===== config.mk =====
export PLATFORM = asap7
export DESIGN_NAME = display_scan_ctrl
export DESIGN_NICKNAME = d
export VERILOG_FILES = /design/src/rtl/display_scan_ctrl.sv
export SDC_FILE = /design/constraint.sdc
export NUM_CORES = 1
export LEC_CHECK = 0
export BUFFER_PORTS_ARGS = -buffer_cell BUFx4_ASAP7_75t_R
export CORE_MARGIN = 1
export CORE_UTILIZATION = 55
export CORNER = BC
export CTS_BUF_LIST = BUFx4_ASAP7_75t_R BUFx8_ASAP7_75t_R
export DETAILED_ROUTE_END_ITERATION = 10
export PLACE_DENSITY = 0.76
export SLEW_MARGIN = 25
export SYNTH_ARGS = -nofsm -noshare
export SYNTH_HDL_FRONTEND = slang
export SYNTH_SLANG_ARGS = --single-unit

===== constraint.sdc =====
# times in ps, capacitances in fF
create_clock -name clk_i -period 650 [get_ports clk_i]
set_input_delay 32.5 -clock clk_i [delete_from_list [all_inputs] [get_ports clk_i]]
set_output_delay 32.5 -clock clk_i [all_outputs]
set_load 2 [all_outputs]

===== src/rtl/display_scan_ctrl.sv =====
// display_scan_ctrl: time-multiplexed scan controller for a multi-digit seven-segment display.
//
// Every scan slot has two phases. In GUARD all digits are off for GUARD_CYC cycles. In SHOW
// one digit is enabled for SCAN_DIV cycles and its effective code goes to the shared segment
// decoder. New data is loaded into a shadow register set. That set is copied into the active
// set only at a frame boundary, so a frame never shows a mix of old and new codes.
//
// Code encoding: 1xxxx = hex digit, 00000 = blank, 00001 = up arrow, 00010 = down arrow,
// 00011 = up and down.
//
// Ports:
//   clk_i          system clock, rising edge
//   rst_ni         asynchronous active-low reset
//   load_i         single-cycle strobe; captures load_data_i/blink_mask_i/lz_blank_i
//   load_data_i    5-bit code per digit; bits [5i+4:5i] belong to digit i (digit 0 rightmost)
//   blink_mask_i   1 = digit i blinks
//   lz_blank_i     1 = leading-zero blanking enabled
//   code_out_o     registered code for the segment decoder
//   dig_sel_o      registered one-hot, active-high digit enable (all zero in GUARD)
//   pending_o      shadow set holds data that has not been committed yet
//   frame_start_o  one-cycle pulse in the first GUARD cycle of digit 0 after a wrap
module display_scan_ctrl #(
  parameter int unsigned DIGITS       = 4,
  parameter int unsigned SCAN_DIV     = 50000,
  parameter int unsigned GUARD_CYC    = 2,
  parameter int unsigned BLINK_FRAMES = 64
) (
  input  logic                  clk_i,
  input  logic                  rst_ni,
  input  logic                  load_i,
  input  logic [5*DIGITS-1:0]   load_data_i,
  input  logic [DIGITS-1:0]     blink_mask_i,
  input  logic                  lz_blank_i,
  output logic [4:0]            code_out_o,
  output logic [DIGITS-1:0]     dig_sel_o,
  output logic                  pending_o,
  output logic                  frame_start_o
);

  // One phase counter is shared by GUARD and SHOW, so it is sized for the longer of the two.
  localparam int unsigned CntMax = (SCAN_DIV > GUARD_CYC) ? SCAN_DIV - 1 : GUARD_CYC - 1;
  localparam int unsigned CntW   = (CntMax > 0) ? $clog2(CntMax + 1) : 1;
  localparam int unsigned FrmMax = BLINK_FRAMES - 1;
  localparam int unsigned FrmW   = (FrmMax > 0) ? $clog2(FrmMax + 1) : 1;
  localparam int unsigned IdxW   = $clog2(DIGITS);

  localparam logic [IdxW-1:0] IdxLast   = IdxW'(DIGITS - 1);
  localparam logic [CntW-1:0] GuardLast = CntW'(GUARD_CYC - 1);
  localparam logic [CntW-1:0] ShowLast  = CntW'(SCAN_DIV - 1);
  localparam logic [FrmW-1:0] FrmLast   = FrmW'(BLINK_FRAMES - 1);

  localparam logic [4:0] CodeZero  = 5'b10000;
  localparam logic [4:0] CodeBlank = 5'b00000;

  // Elaboration-time parameter checks.
  if ((DIGITS < 2) || (DIGITS > 8)) begin : gen_digits_err
    $error("display_scan_ctrl: DIGITS must be in 2..8");
  end
  if (SCAN_DIV < 1) begin : gen_scan_err
    $error("display_scan_ctrl: SCAN_DIV must be >= 1");
  end
  if (GUARD_CYC < 1) begin : gen_guard_err
    $error("display_scan_ctrl: GUARD_CYC must be >= 1");
  end
  if (BLINK_FRAMES < 1) begin : gen_blink_err
    $error("display_scan_ctrl: BLINK_FRAMES must be >= 1");
  end

  typedef enum logic [0:0] {
    StGuard = 1'b0,
    StShow  = 1'b1
  } state_e;

  // Scan FSM state.
  state_e            state_q, state_d;
  logic [IdxW-1:0]   idx_q, idx_d;
  logic [CntW-1:0]   cnt_q, cnt_d;

  // Registered outputs.
  logic [4:0]        code_out_q, code_out_d;
  logic [DIGITS-1:0] dig_sel_q, dig_sel_d;
  logic              frame_start_q, frame_start_d;
  logic              pending_q, pending_d;

  // Shadow and active register sets.
  logic [5*DIGITS-1:0] sh_codes_q, sh_codes_d;
  logic [DIGITS-1:0]   sh_mask_q, sh_mask_d;
  logic                sh_lz_q, sh_lz_d;
  logic [5*DIGITS-1:0] act_codes_q, act_codes_d;
  logic [DIGITS-1:0]   act_mask_q, act_mask_d;
  logic                act_lz_q, act_lz_d;

  // Blink state.
  logic [FrmW-1:0]   frm_cnt_q, frm_cnt_d;
  logic              blink_on_q, blink_on_d;

  logic              boundary;
  logic [DIGITS-1:0] idx_onehot;

  assign idx_onehot = {{(DIGITS-1){1'b0}}, 1'b1} << idx_q;

  // ---------------------------------------------------------------------------------------
  // Effective code of the digit about to enter SHOW
  // ---------------------------------------------------------------------------------------
  logic [4:0]        act_code [DIGITS];
  logic [DIGITS-1:0] lz_hit;
  logic              zeros_above;
  logic [4:0]        eff_code;

  for (genvar g = 0; g < DIGITS; g++) begin : gen_unpack
    assign act_code[g] = act_codes_q[5*g +: 5];
  end

  // Walk from the leftmost digit down. A digit is a leading zero when it shows 0 and every
  // digit to its left is 0 or blank. Arrow codes break the run. Digit 0 is never blanked.
  always_comb begin
    lz_hit      = '0;
    zeros_above = 1'b1;
    for (int i = DIGITS - 1; i >= 1; i--) begin
      lz_hit[i]   = act_lz_q && (act_code[i] == CodeZero) && zeros_above;
      zeros_above = zeros_above &&
                    ((act_code[i] == CodeZero) || (act_code[i] == CodeBlank));
    end
  end

  always_comb begin
    eff_code = act_code[idx_q];
    if (lz_hit[idx_q]) begin
      eff_code = CodeBlank;
    end else if (act_mask_q[idx_q] && !blink_on_q) begin
      eff_code = CodeBlank;
    end
  end

  // ---------------------------------------------------------------------------------------
  // Scan sequencing
  // ---------------------------------------------------------------------------------------
  always_comb begin
    state_d       = state_q;
    idx_d         = idx_q;
    cnt_d         = cnt_q;
    dig_sel_d     = dig_sel_q;
    code_out_d    = code_out_q;
    frame_start_d = 1'b0;
    boundary      = 1'b0;

    unique case (state_q)
      StGuard: begin
        if (cnt_q == GuardLast) begin
          state_d    = StShow;
          cnt_d      = '0;
          dig_sel_d  = idx_onehot;
          code_out_d = eff_code;
        end else begin
          cnt_d = cnt_q + 1'b1;
        end
      end
      StShow: begin
        if (cnt_q == ShowLast) begin
          state_d    = StGuard;
          cnt_d      = '0;
          dig_sel_d  = '0;
          code_out_d = CodeBlank;
          if (idx_q == IdxLast) begin
            idx_d         = '0;
            boundary      = 1'b1;
            frame_start_d = 1'b1;
          end else begin
            idx_d = idx_q + 1'b1;
          end
        end else begin
          cnt_d = cnt_q + 1'b1;
        end
      end
      default: begin
        state_d = StGuard;
      end
    endcase
  end

  // ---------------------------------------------------------------------------------------
  // Double buffering and blink phase
  // ---------------------------------------------------------------------------------------
  always_comb begin
    sh_codes_d  = sh_codes_q;
    sh_mask_d   = sh_mask_q;
    sh_lz_d     = sh_lz_q;
    act_codes_d = act_codes_q;
    act_mask_d  = act_mask_q;
    act_lz_d    = act_lz_q;
    pending_d   = pending_q;
    frm_cnt_d   = frm_cnt_q;
    blink_on_d  = blink_on_q;

    if (load_i) begin
      sh_codes_d = load_data_i;
      sh_mask_d  = blink_mask_i;
      sh_lz_d    = lz_blank_i;
      pending_d  = 1'b1;
    end

    if (boundary) begin
      // A load in the commit cycle bypasses the shadow set, so it is never left pending.
      if (load_i) begin
        act_codes_d = load_data_i;
        act_mask_d  = blink_mask_i;
        act_lz_d    = lz_blank_i;
      end else if (pending_q) begin
        act_codes_d = sh_codes_q;
        act_mask_d  = sh_mask_q;
        act_lz_d    = sh_lz_q;
      end
      pending_d = 1'b0;

      if (frm_cnt_q == FrmLast) begin
        frm_cnt_d  = '0;
        blink_on_d = !blink_on_q;
      end else begin
        frm_cnt_d = frm_cnt_q + 1'b1;
      end
    end
  end

  // ---------------------------------------------------------------------------------------
  // State registers
  // ---------------------------------------------------------------------------------------
  always_ff @(posedge clk_i or negedge rst_ni) begin
    if (!rst_ni) begin
      state_q       <= StGuard;
      idx_q         <= '0;
      cnt_q         <= '0;
      code_out_q    <= '0;
      dig_sel_q     <= '0;
      frame_start_q <= 1'b0;
      pending_q     <= 1'b0;
      sh_codes_q    <= '0;
      sh_mask_q     <= '0;
      sh_lz_q       <= 1'b0;
      act_codes_q   <= '0;
      act_mask_q    <= '0;
      act_lz_q      <= 1'b0;
      frm_cnt_q     <= '0;
      blink_on_q    <= 1'b1;
    end else begin
      state_q       <= state_d;
      idx_q         <= idx_d;
      cnt_q         <= cnt_d;
      code_out_q    <= code_out_d;
      dig_sel_q     <= dig_sel_d;
      frame_start_q <= frame_start_d;
      pending_q     <= pending_d;
      sh_codes_q    <= sh_codes_d;
      sh_mask_q     <= sh_mask_d;
      sh_lz_q       <= sh_lz_d;
      act_codes_q   <= act_codes_d;
      act_mask_q    <= act_mask_d;
      act_lz_q      <= act_lz_d;
      frm_cnt_q     <= frm_cnt_d;
      blink_on_q    <= blink_on_d;
    end
  end

  assign code_out_o    = code_out_q;
  assign dig_sel_o     = dig_sel_q;
  assign pending_o     = pending_q;
  assign frame_start_o = frame_start_q;

  // At most one digit is ever enabled, and nothing is sent to the decoder while all are off.
  a_dig_sel_onehot0: assert property (@(posedge clk_i) disable iff (!rst_ni)
    $onehot0(dig_sel_q));
  a_guard_blank: assert property (@(posedge clk_i) disable iff (!rst_ni)
    (dig_sel_q == '0) |-> (code_out_q == CodeBlank));

endmodule


==> qor.yml, run 1 <==
place:
  placedCellCount: 544
  place_hpwl_um: 644.3
  gp_congestion: 0.5662
  pre_cts_ws_ps: 377.4
  dpl_cell_area_sq_um: 67.21
  io_buffers: 38
pwr:
  pwr-share-comb_pct: 12.8
  p_switching_uw: 89.23
  max-vdd-ir-drop_mv: 2.104
  clkPwrFrac_pct: 33.7
  p_int_uw: 218.3
  leakage_nw: 31.59
  powerDensity_nw_per_um2: 4494
  swShare_pct: 29.01
  p_seq_share_pct: 53.5
  total_power_uw: 307.6
global_route:
  grt_pass1_vias: 3283
  grt_max_degree: 88
  grt_use_total_pct: 7.756
  overflow: 0
  grt_pass1_wl_mm: 1.540
timing:
  relSlewSlack_pct: 29.91
  final_hold_viol_count: 8
  fin_skew_ps: 2.914
  finalMaxSlewViolations: 0
  final.setup.tns_ps: 0
  worst_slack_ps: 365.5
  max_freq_mhz: 3515
  fin_crit_sh_pct: 43.76
  hold-worst-slack_ps: -1.326
  rsz0062_at_grt: "no"
  finalSetupViolations: 0
  final.min_clock_period_ps: 284.5
  worst_slew_pin_slew_ps: 224.3
route:
  first_iter_violations: 96
  wirelength_um: 912
  firstDrtPassIters: 4
  drcViolationCount: 0
  wire_per_inst_um: 1.640
  viasPerCell: 6.437
  ant_nets: 0
  num_vias: 3579
logic_synthesis:
  synth_area_leader_cell: "DFFASRHQNx1"
  synth.avg_cell_area_sq_um: 0.1628
  seq_area_frac_synth_pct: 56.28
  syn_area_sq_um: 58.60
  ys_seq_elements: 87
  synth_fa_ha_area_share_pct: 0
  yosys.area_share.xor_xnor_pct: 4.927
  synth.distinct_cells: 28
  synth_compound_area_share_pct: 15.65
  synth_warnings: 1
  synth-simple-area-share_pct: 18.89
  synth_top_area_share_pct: 56.28
  synth_area_leaders: "DFFASRHQNx1 56%, AO21x1 5.1%, NAND2x1 5.1%, NOR2x1 4.6%, OA21x2 4.4%"
  synth_comb_area_leader: "simple AND/OR/NAND/NOR gates"
  syn_inst: 360
run:
  maxCapViolations: 0
critical_path:
  startpoint_type: "flop"
  path_max_fanout: 49
  cp.required_ps: 683
  worst-r2r-setup-slack_ps: 366
  path_class: "flop to flop"
  cp_slowest_cell: "DFFASRHQNx1"
  cp.arrival_ps: 318
  cpPeakStageDelay_ps: 94
  crit_buf_inv: 1
  critPathCaptureType: "flop"
  crit_chain: "OR2x2 > OR5x1 > BUFx3 > NAND2x1 > OA21x2"
  path_depth: 5
  reg2regPathDepth: 5
  crit_family: "simple AND/OR/NAND/NOR gates"
clock_tree:
  cts.clk_slew.worst_paths_ps: 18
  cts_tree: "built"
  htreeDepth: 3
  cts_resized: 0
  post-cts-setup-buffers: 0
  cts_root_buffer: "BUFx4"
  cts_made_buffers: 9
  clk_latency_ps: 47
  clockBufferDepth: 2
  cts_sinks: 87
  postCtsHoldBufs: 0
layout:
  final_core_util_pct: 66.77
  drive_gt1_share_pct: 26.76
  nFillCells: 568
  mostFrequentLayoutCells: "87 x DFFASRHQNx1, 87 x TIEHIx1, 47 x BUFx4"
  multi_input_area_sq_um: 23.12
  regArea_sq_um: 32.98
  num-nets-final: 509
  area_growth_pct: 16.80
  diodes: 0
  instances_no_fill: 556
  design_area_sq_um: 68.44
floorplan:
  die_h_um: 12.32
  coreArea_sq_um: 102.5
  fp.dieW_um: 12.32
  initial_utilization_pct: 57.17
  row_count: 37
  pin_count: 39
  die-area_sq_um: 151.8
worst_hold_path:
  hp-class: "input pin to asynchronous set/reset pin"
status:
  outcome: "complete, but fails checks"
  violations: "negative hold slack"
-- power by group through the flow --
| stage | Combinational [mW] | Sequential [mW] | Clock, mW |
|---|---|---|---|
| floorplan | 0.0268 | 0.167 | 0 |
| global placement | 0.0387 | 0.168 | 0 |
| detailed placement | 0.0393 | 0.168 | 0 |
| CTS | 0.0394 | 0.165 | 0.104 |
| global route | 0.0419 | 0.165 | 0.111 |
| finish | 0.0395 | 0.165 | 0.104 |
-- Yosys cell counts --
cell,count
DFFASRHQNx1,87
OAI21x1,11
AND4x1,5
OR5x1,4
BUFx3,2
OR2x2,10
AO21x1,34
OR4x2,1
OA211x2,10
INVx1,27
AND3x1,12
TIEHIx1,1
BUFx6f,2
AND5x1,1
NOR2x1,31
AOI211x1,1
BUFx2,11
AND2x2,13
AO32x1,2
OR4x1,4
XNOR2x2,5
OR3x1,8
AOI21x1,1
OA22x2,1
NAND2x1,34
OA21x2,25
XOR2x2,13
AO22x1,4
-- layout make-up --
type | count | area share (%)
multi-input cells | 230 | 33.79
clock inverters | 2 | 0.1917
flip-flops and latches | 87 | 48.19
repair buffers | 39 | 5.795
inverters | 27 | 1.726
clock buffers | 10 | 1.598
well taps | 74 | 3.153
tie cells | 87 | 5.560
-- cells by family (layout without fill, tap and decap cells) --
kind of cell,after synthesis,after routing
AND/OR/NAND/NOR,123,123
flip-flops,87,87
AO/OA/AOI/OAI,89,89
buffers and inverters,42,78
XOR/XNOR,18,18
other,1,87
-- registers in the layout (all words and copies together) (netlist names) --
name and count:
frame_start_o 1, act_codes_q 20, blink_on_q 1, sh_mask_q 4, pending_o 1, state_q 1, act_mask_q 4, code_out_o 5
frm_cnt_q 6, act_lz_q 1, dig_sel_o 4, idx_q 2, sh_codes_q 20, cnt_q 16, sh_lz_q 1
-- routing by layer --
metal  GRT usage, %  vias to the layer above  wire [um]
M3            14.29                      193        435
M6                0                        0          0
M1                -                     1355          -
M4            2.565                       23         87
M2            19.64                     2008        365
M5            2.132                        0         24
M7                0                        -          0
-- worst paths after layout --
path                                  end            start
setup / recovery           act_codes_q[7]         idx_q[0]
hold / removal                   cnt_q[7]           rst_ni
setup reg to reg           act_codes_q[7]         idx_q[0]
hold reg to reg              sh_mask_q[1]     sh_mask_q[1]
max in group asynchronous      blink_on_q           rst_ni
min in group clk_i         sh_codes_q[14]  load_data_i[14]
Power figures use the tool's default switching activity.
==> run 2: changes to the inputs <==
--- a/config.mk
+++ b/config.mk
@@ -11,7 +11,7 @@
 export CORNER = BC
 export CTS_BUF_LIST = BUFx4_ASAP7_75t_R BUFx8_ASAP7_75t_R
 export DETAILED_ROUTE_END_ITERATION = 10
-export PLACE_DENSITY = 0.76
+export PLACE_DENSITY = 0.79
 export SLEW_MARGIN = 25
 export SYNTH_ARGS = -nofsm -noshare
 export SYNTH_HDL_FRONTEND = slang
==> constraint.sdc (replaced) <==
# times in ps, capacitances in fF
create_clock -name clk_i -period 261 [get_ports clk_i]
set_input_delay 13.05 -clock clk_i [delete_from_list [all_inputs] [get_ports clk_i]]
set_output_delay 13.05 -clock clk_i [all_outputs]
set_load 2 [all_outputs]
==> run 2 against run 1 <==
The run now ends clean. Core utilization up 5.1 points. First-iteration DRC count grew 30%. Final cell count rose by 12%. Worst hold slack gained 4.0 ps. Sequential share of layout area shrank 3.5 points. Flip-flop and latch count stayed put. Wire length up 6.9%. Clock power increased to 3.0 times the previous value. Sequential power grew 150%. Combinational power increased to 3.0 times the previous value. Register-to-register slack got worse by 350 ps. Clock skew is 0.15 ps higher. Critical endpoint is now act_codes_q[3]. Largest power group unchanged.
==> qor.yml, run 2 (synthesized netlist as in run 1, its figures left out) <==
status:
  outcome: "finished, final reports clean"  # was complete, but fails checks
layout:
  area_growth_pct: 25.80  # was 16.80%
  mostFrequentLayoutCells: "87 x DFFASRHQNx1, 87 x TIEHIx1, 54 x BUFx2"  # was 87 x DFFASRHQNx1, 87 x TIEHIx1, 47 x BUFx4
  reg_top3: "act_codes_q: 20 flops, sh_codes_q: 20 flops, cnt_q: 16 flops"  # unchanged
  diodes: 0  # unchanged
  drive_gt1_share_pct: 35.70  # was 26.76%
  num-nets-final: 572  # was 509
  instances_no_fill: 623  # was 556
  nFillCells: 538  # was 568
  final_core_util_pct: 71.92  # was 66.77%
floorplan:
  initial_utilization_pct: 57.17  # unchanged
  pin_count: 39  # unchanged
  coreArea_sq_um: 102.5  # unchanged
  die_h_um: 12.32  # unchanged
  fp.dieW_um: 12.32  # unchanged
  row_count: 37  # unchanged
  die-area_sq_um: 151.8  # unchanged
route:
  wirelength_um: 975  # was 912 um
  wire_per_inst_um: 1.565  # was 1.640 um
  first_iter_violations: 125  # was 96
  num_vias: 3857  # was 3579
  firstDrtPassIters: 4  # unchanged
  drcViolationCount: 0  # unchanged
  ant_nets: 0  # unchanged
  viasPerCell: 6.191  # was 6.437
clock_tree:
  post-cts-setup-buffers: 0  # unchanged
  clockBufferDepth: 2  # unchanged
  cts.clk_slew.worst_paths_ps: 18  # about the same
  cts_resized: 0  # unchanged
  clk_latency_ps: 47  # about the same
  cts_root_buffer: "BUFx4"  # unchanged
  cts_tree: "built"  # unchanged
  htreeDepth: 3  # unchanged
  cts_sinks: 87  # unchanged
  cts_made_buffers: 9  # unchanged
worst_hold_path:
  hp-class: "input pin to flop"  # was input pin to asynchronous set/reset pin
  hold_start: "load_i"
  holdPathStages: 4
critical_path:
  cp-startpoint: "cnt_q[2]"  # was idx_q[0]
  path_max_fanout: 28  # was 49
  cp.required_ps: 295  # was 683 ps
  critPathCaptureType: "flop"  # unchanged
  crit_chain: "OR4x2 > OR2x2 > OR5x1 > BUFx3 > NAND2x1 > OA21x2"  # was OR2x2 > OR5x1 > BUFx3 > NAND2x1 > OA21x2
  cpPeakStageDelay_ps: 53  # was 94 ps
  cp.arrival_ps: 275  # was 318 ps
  cp_slowest_cell: "DFFASRHQNx1"  # unchanged
  reg2regPathDepth: 6  # was 5
  startpoint_type: "flop"  # unchanged
  r2r-start: "cnt_q[2]"  # was idx_q[0]
  path_class: "flop to flop"  # unchanged
pwr:
  max-vdd-ir-drop_mv: 4.843  # was 2.104 mV
  leakage_nw: 35.52  # was 31.59 nW
  powerDensity_nw_per_um2: 11440  # was 4494 nW/um^2
timing:
  finalMaxSlewViolations: 0  # unchanged
  fin_skew_ps: 3.063  # was 2.914 ps
  max_freq_mhz: 4146  # was 3515 MHz
  rsz0062_at_grt: "no"  # unchanged
  worst_slack_ps: 19.80  # was 365.5 ps
  worst_slew_pin_slew_ps: 135.2  # was 224.3 ps
  fin_crit_sh_pct: 92.42  # was 43.76%
  finalSetupViolations: 0  # unchanged
  relSlewSlack_pct: 57.74  # was 29.91%
  final.min_clock_period_ps: 241.2  # was 284.5 ps
  final.setup.tns_ps: 0  # unchanged
  final_hold_viol_count: 0  # was 8
run:
  maxCapViolations: 0  # unchanged
global_route:
  grt_pass1_wl_mm: 1.649  # was 1.540 mm
  grt_use_total_pct: 8.395  # was 7.756%
  overflow: 0  # unchanged
  grt_max_degree: 67  # was 88
  grt_pass1_vias: 3589  # was 3283
place:
  place_hpwl_um: 674  # was 644.3 um
  gp_congestion: 0.5386  # was 0.5662
  io_buffers: 38  # unchanged
  pre_cts_ws_ps: 25.73  # was 377.4 ps
  placedCellCount: 553  # was 544
run 2: cell count changes in the layout (fill, tap and decap cells not counted):
cell   before  now
BUFx8       1    2
BUFx2       0   54
INVx2       1    0
BUFx4      47   52
BUFx3       1   10
INVx3       1    0
run 2: area by class of cell:
cell class	count	area, sq um	share of cell area (%)
flip-flops and latches	87	32.98	44.74
multi-input cells	230	23.12	31.37
repair buffers	102	8.690	11.79
tie cells	87	3.805	5.162
well taps	74	2.158	2.927
clock buffers	16	1.779	2.413
inverters	27	1.181	1.602
run 2: final timing paths:
path,slack (ps),endpoint
max,20,act_codes_q[3]
min,3,pending_o
max reg2reg,20,act_codes_q[3]
min reg2reg,47,dig_sel_o[0]
max in group asynchronous,166,dig_sel_o[0]
min in group asynchronous,6,cnt_q[10]
run 2: per-stage QoR:
step | hold slack [ps] | cell area [sq um] | power (mW)
6_report | 2.626 | 73.72 | 0.8435
5_1_grt | 0.9371 | 73.72 | 0.8693
4_1_cts | 1.190 | 73.72 | 0.8463
3_5_place_dp | 34.98 | 68.00 | 0.5181
3_3_place_gp | 34.81 | 68.00 | 0.5168
2_1_floorplan | -12.74 | 62.36 | 0.4837
run 2: timing repair:
action,in CTS,in global routing
endpoints found under the hold margin,107,0
hold buffers,54,0
setup endpoints to repair,0,0
run 2: worst max-delay path: cells and delay by family (launching register included):
family / cells / cell delay [ps]
AOI/OAI and AO/OA: 1 / 17
buffers and inverters: 1 / 34
DFF: 1 / 53
and+or+nand+nor: 4 / 116
run 2: per-layer routing:
metal	wire (um)	vias up	global-route usage, %	part of all wire, %
M1	-	1485	-	-
M2	385	2167	19.99	39
M3	478	170	16.14	49
M4	73	35	2.036	7.5
M5	37	0	3.554	3.8
M6	0	0	0	0
M7	0	-	0	0
run 2: report_power, final:
| part | internal (mW) | switching, mW |
|---|---|---|
| Combinational | 0.0616 | 0.0561 |
| Sequential | 0.393 | 0.0157 |
| Clock | 0.161 | 0.156 |
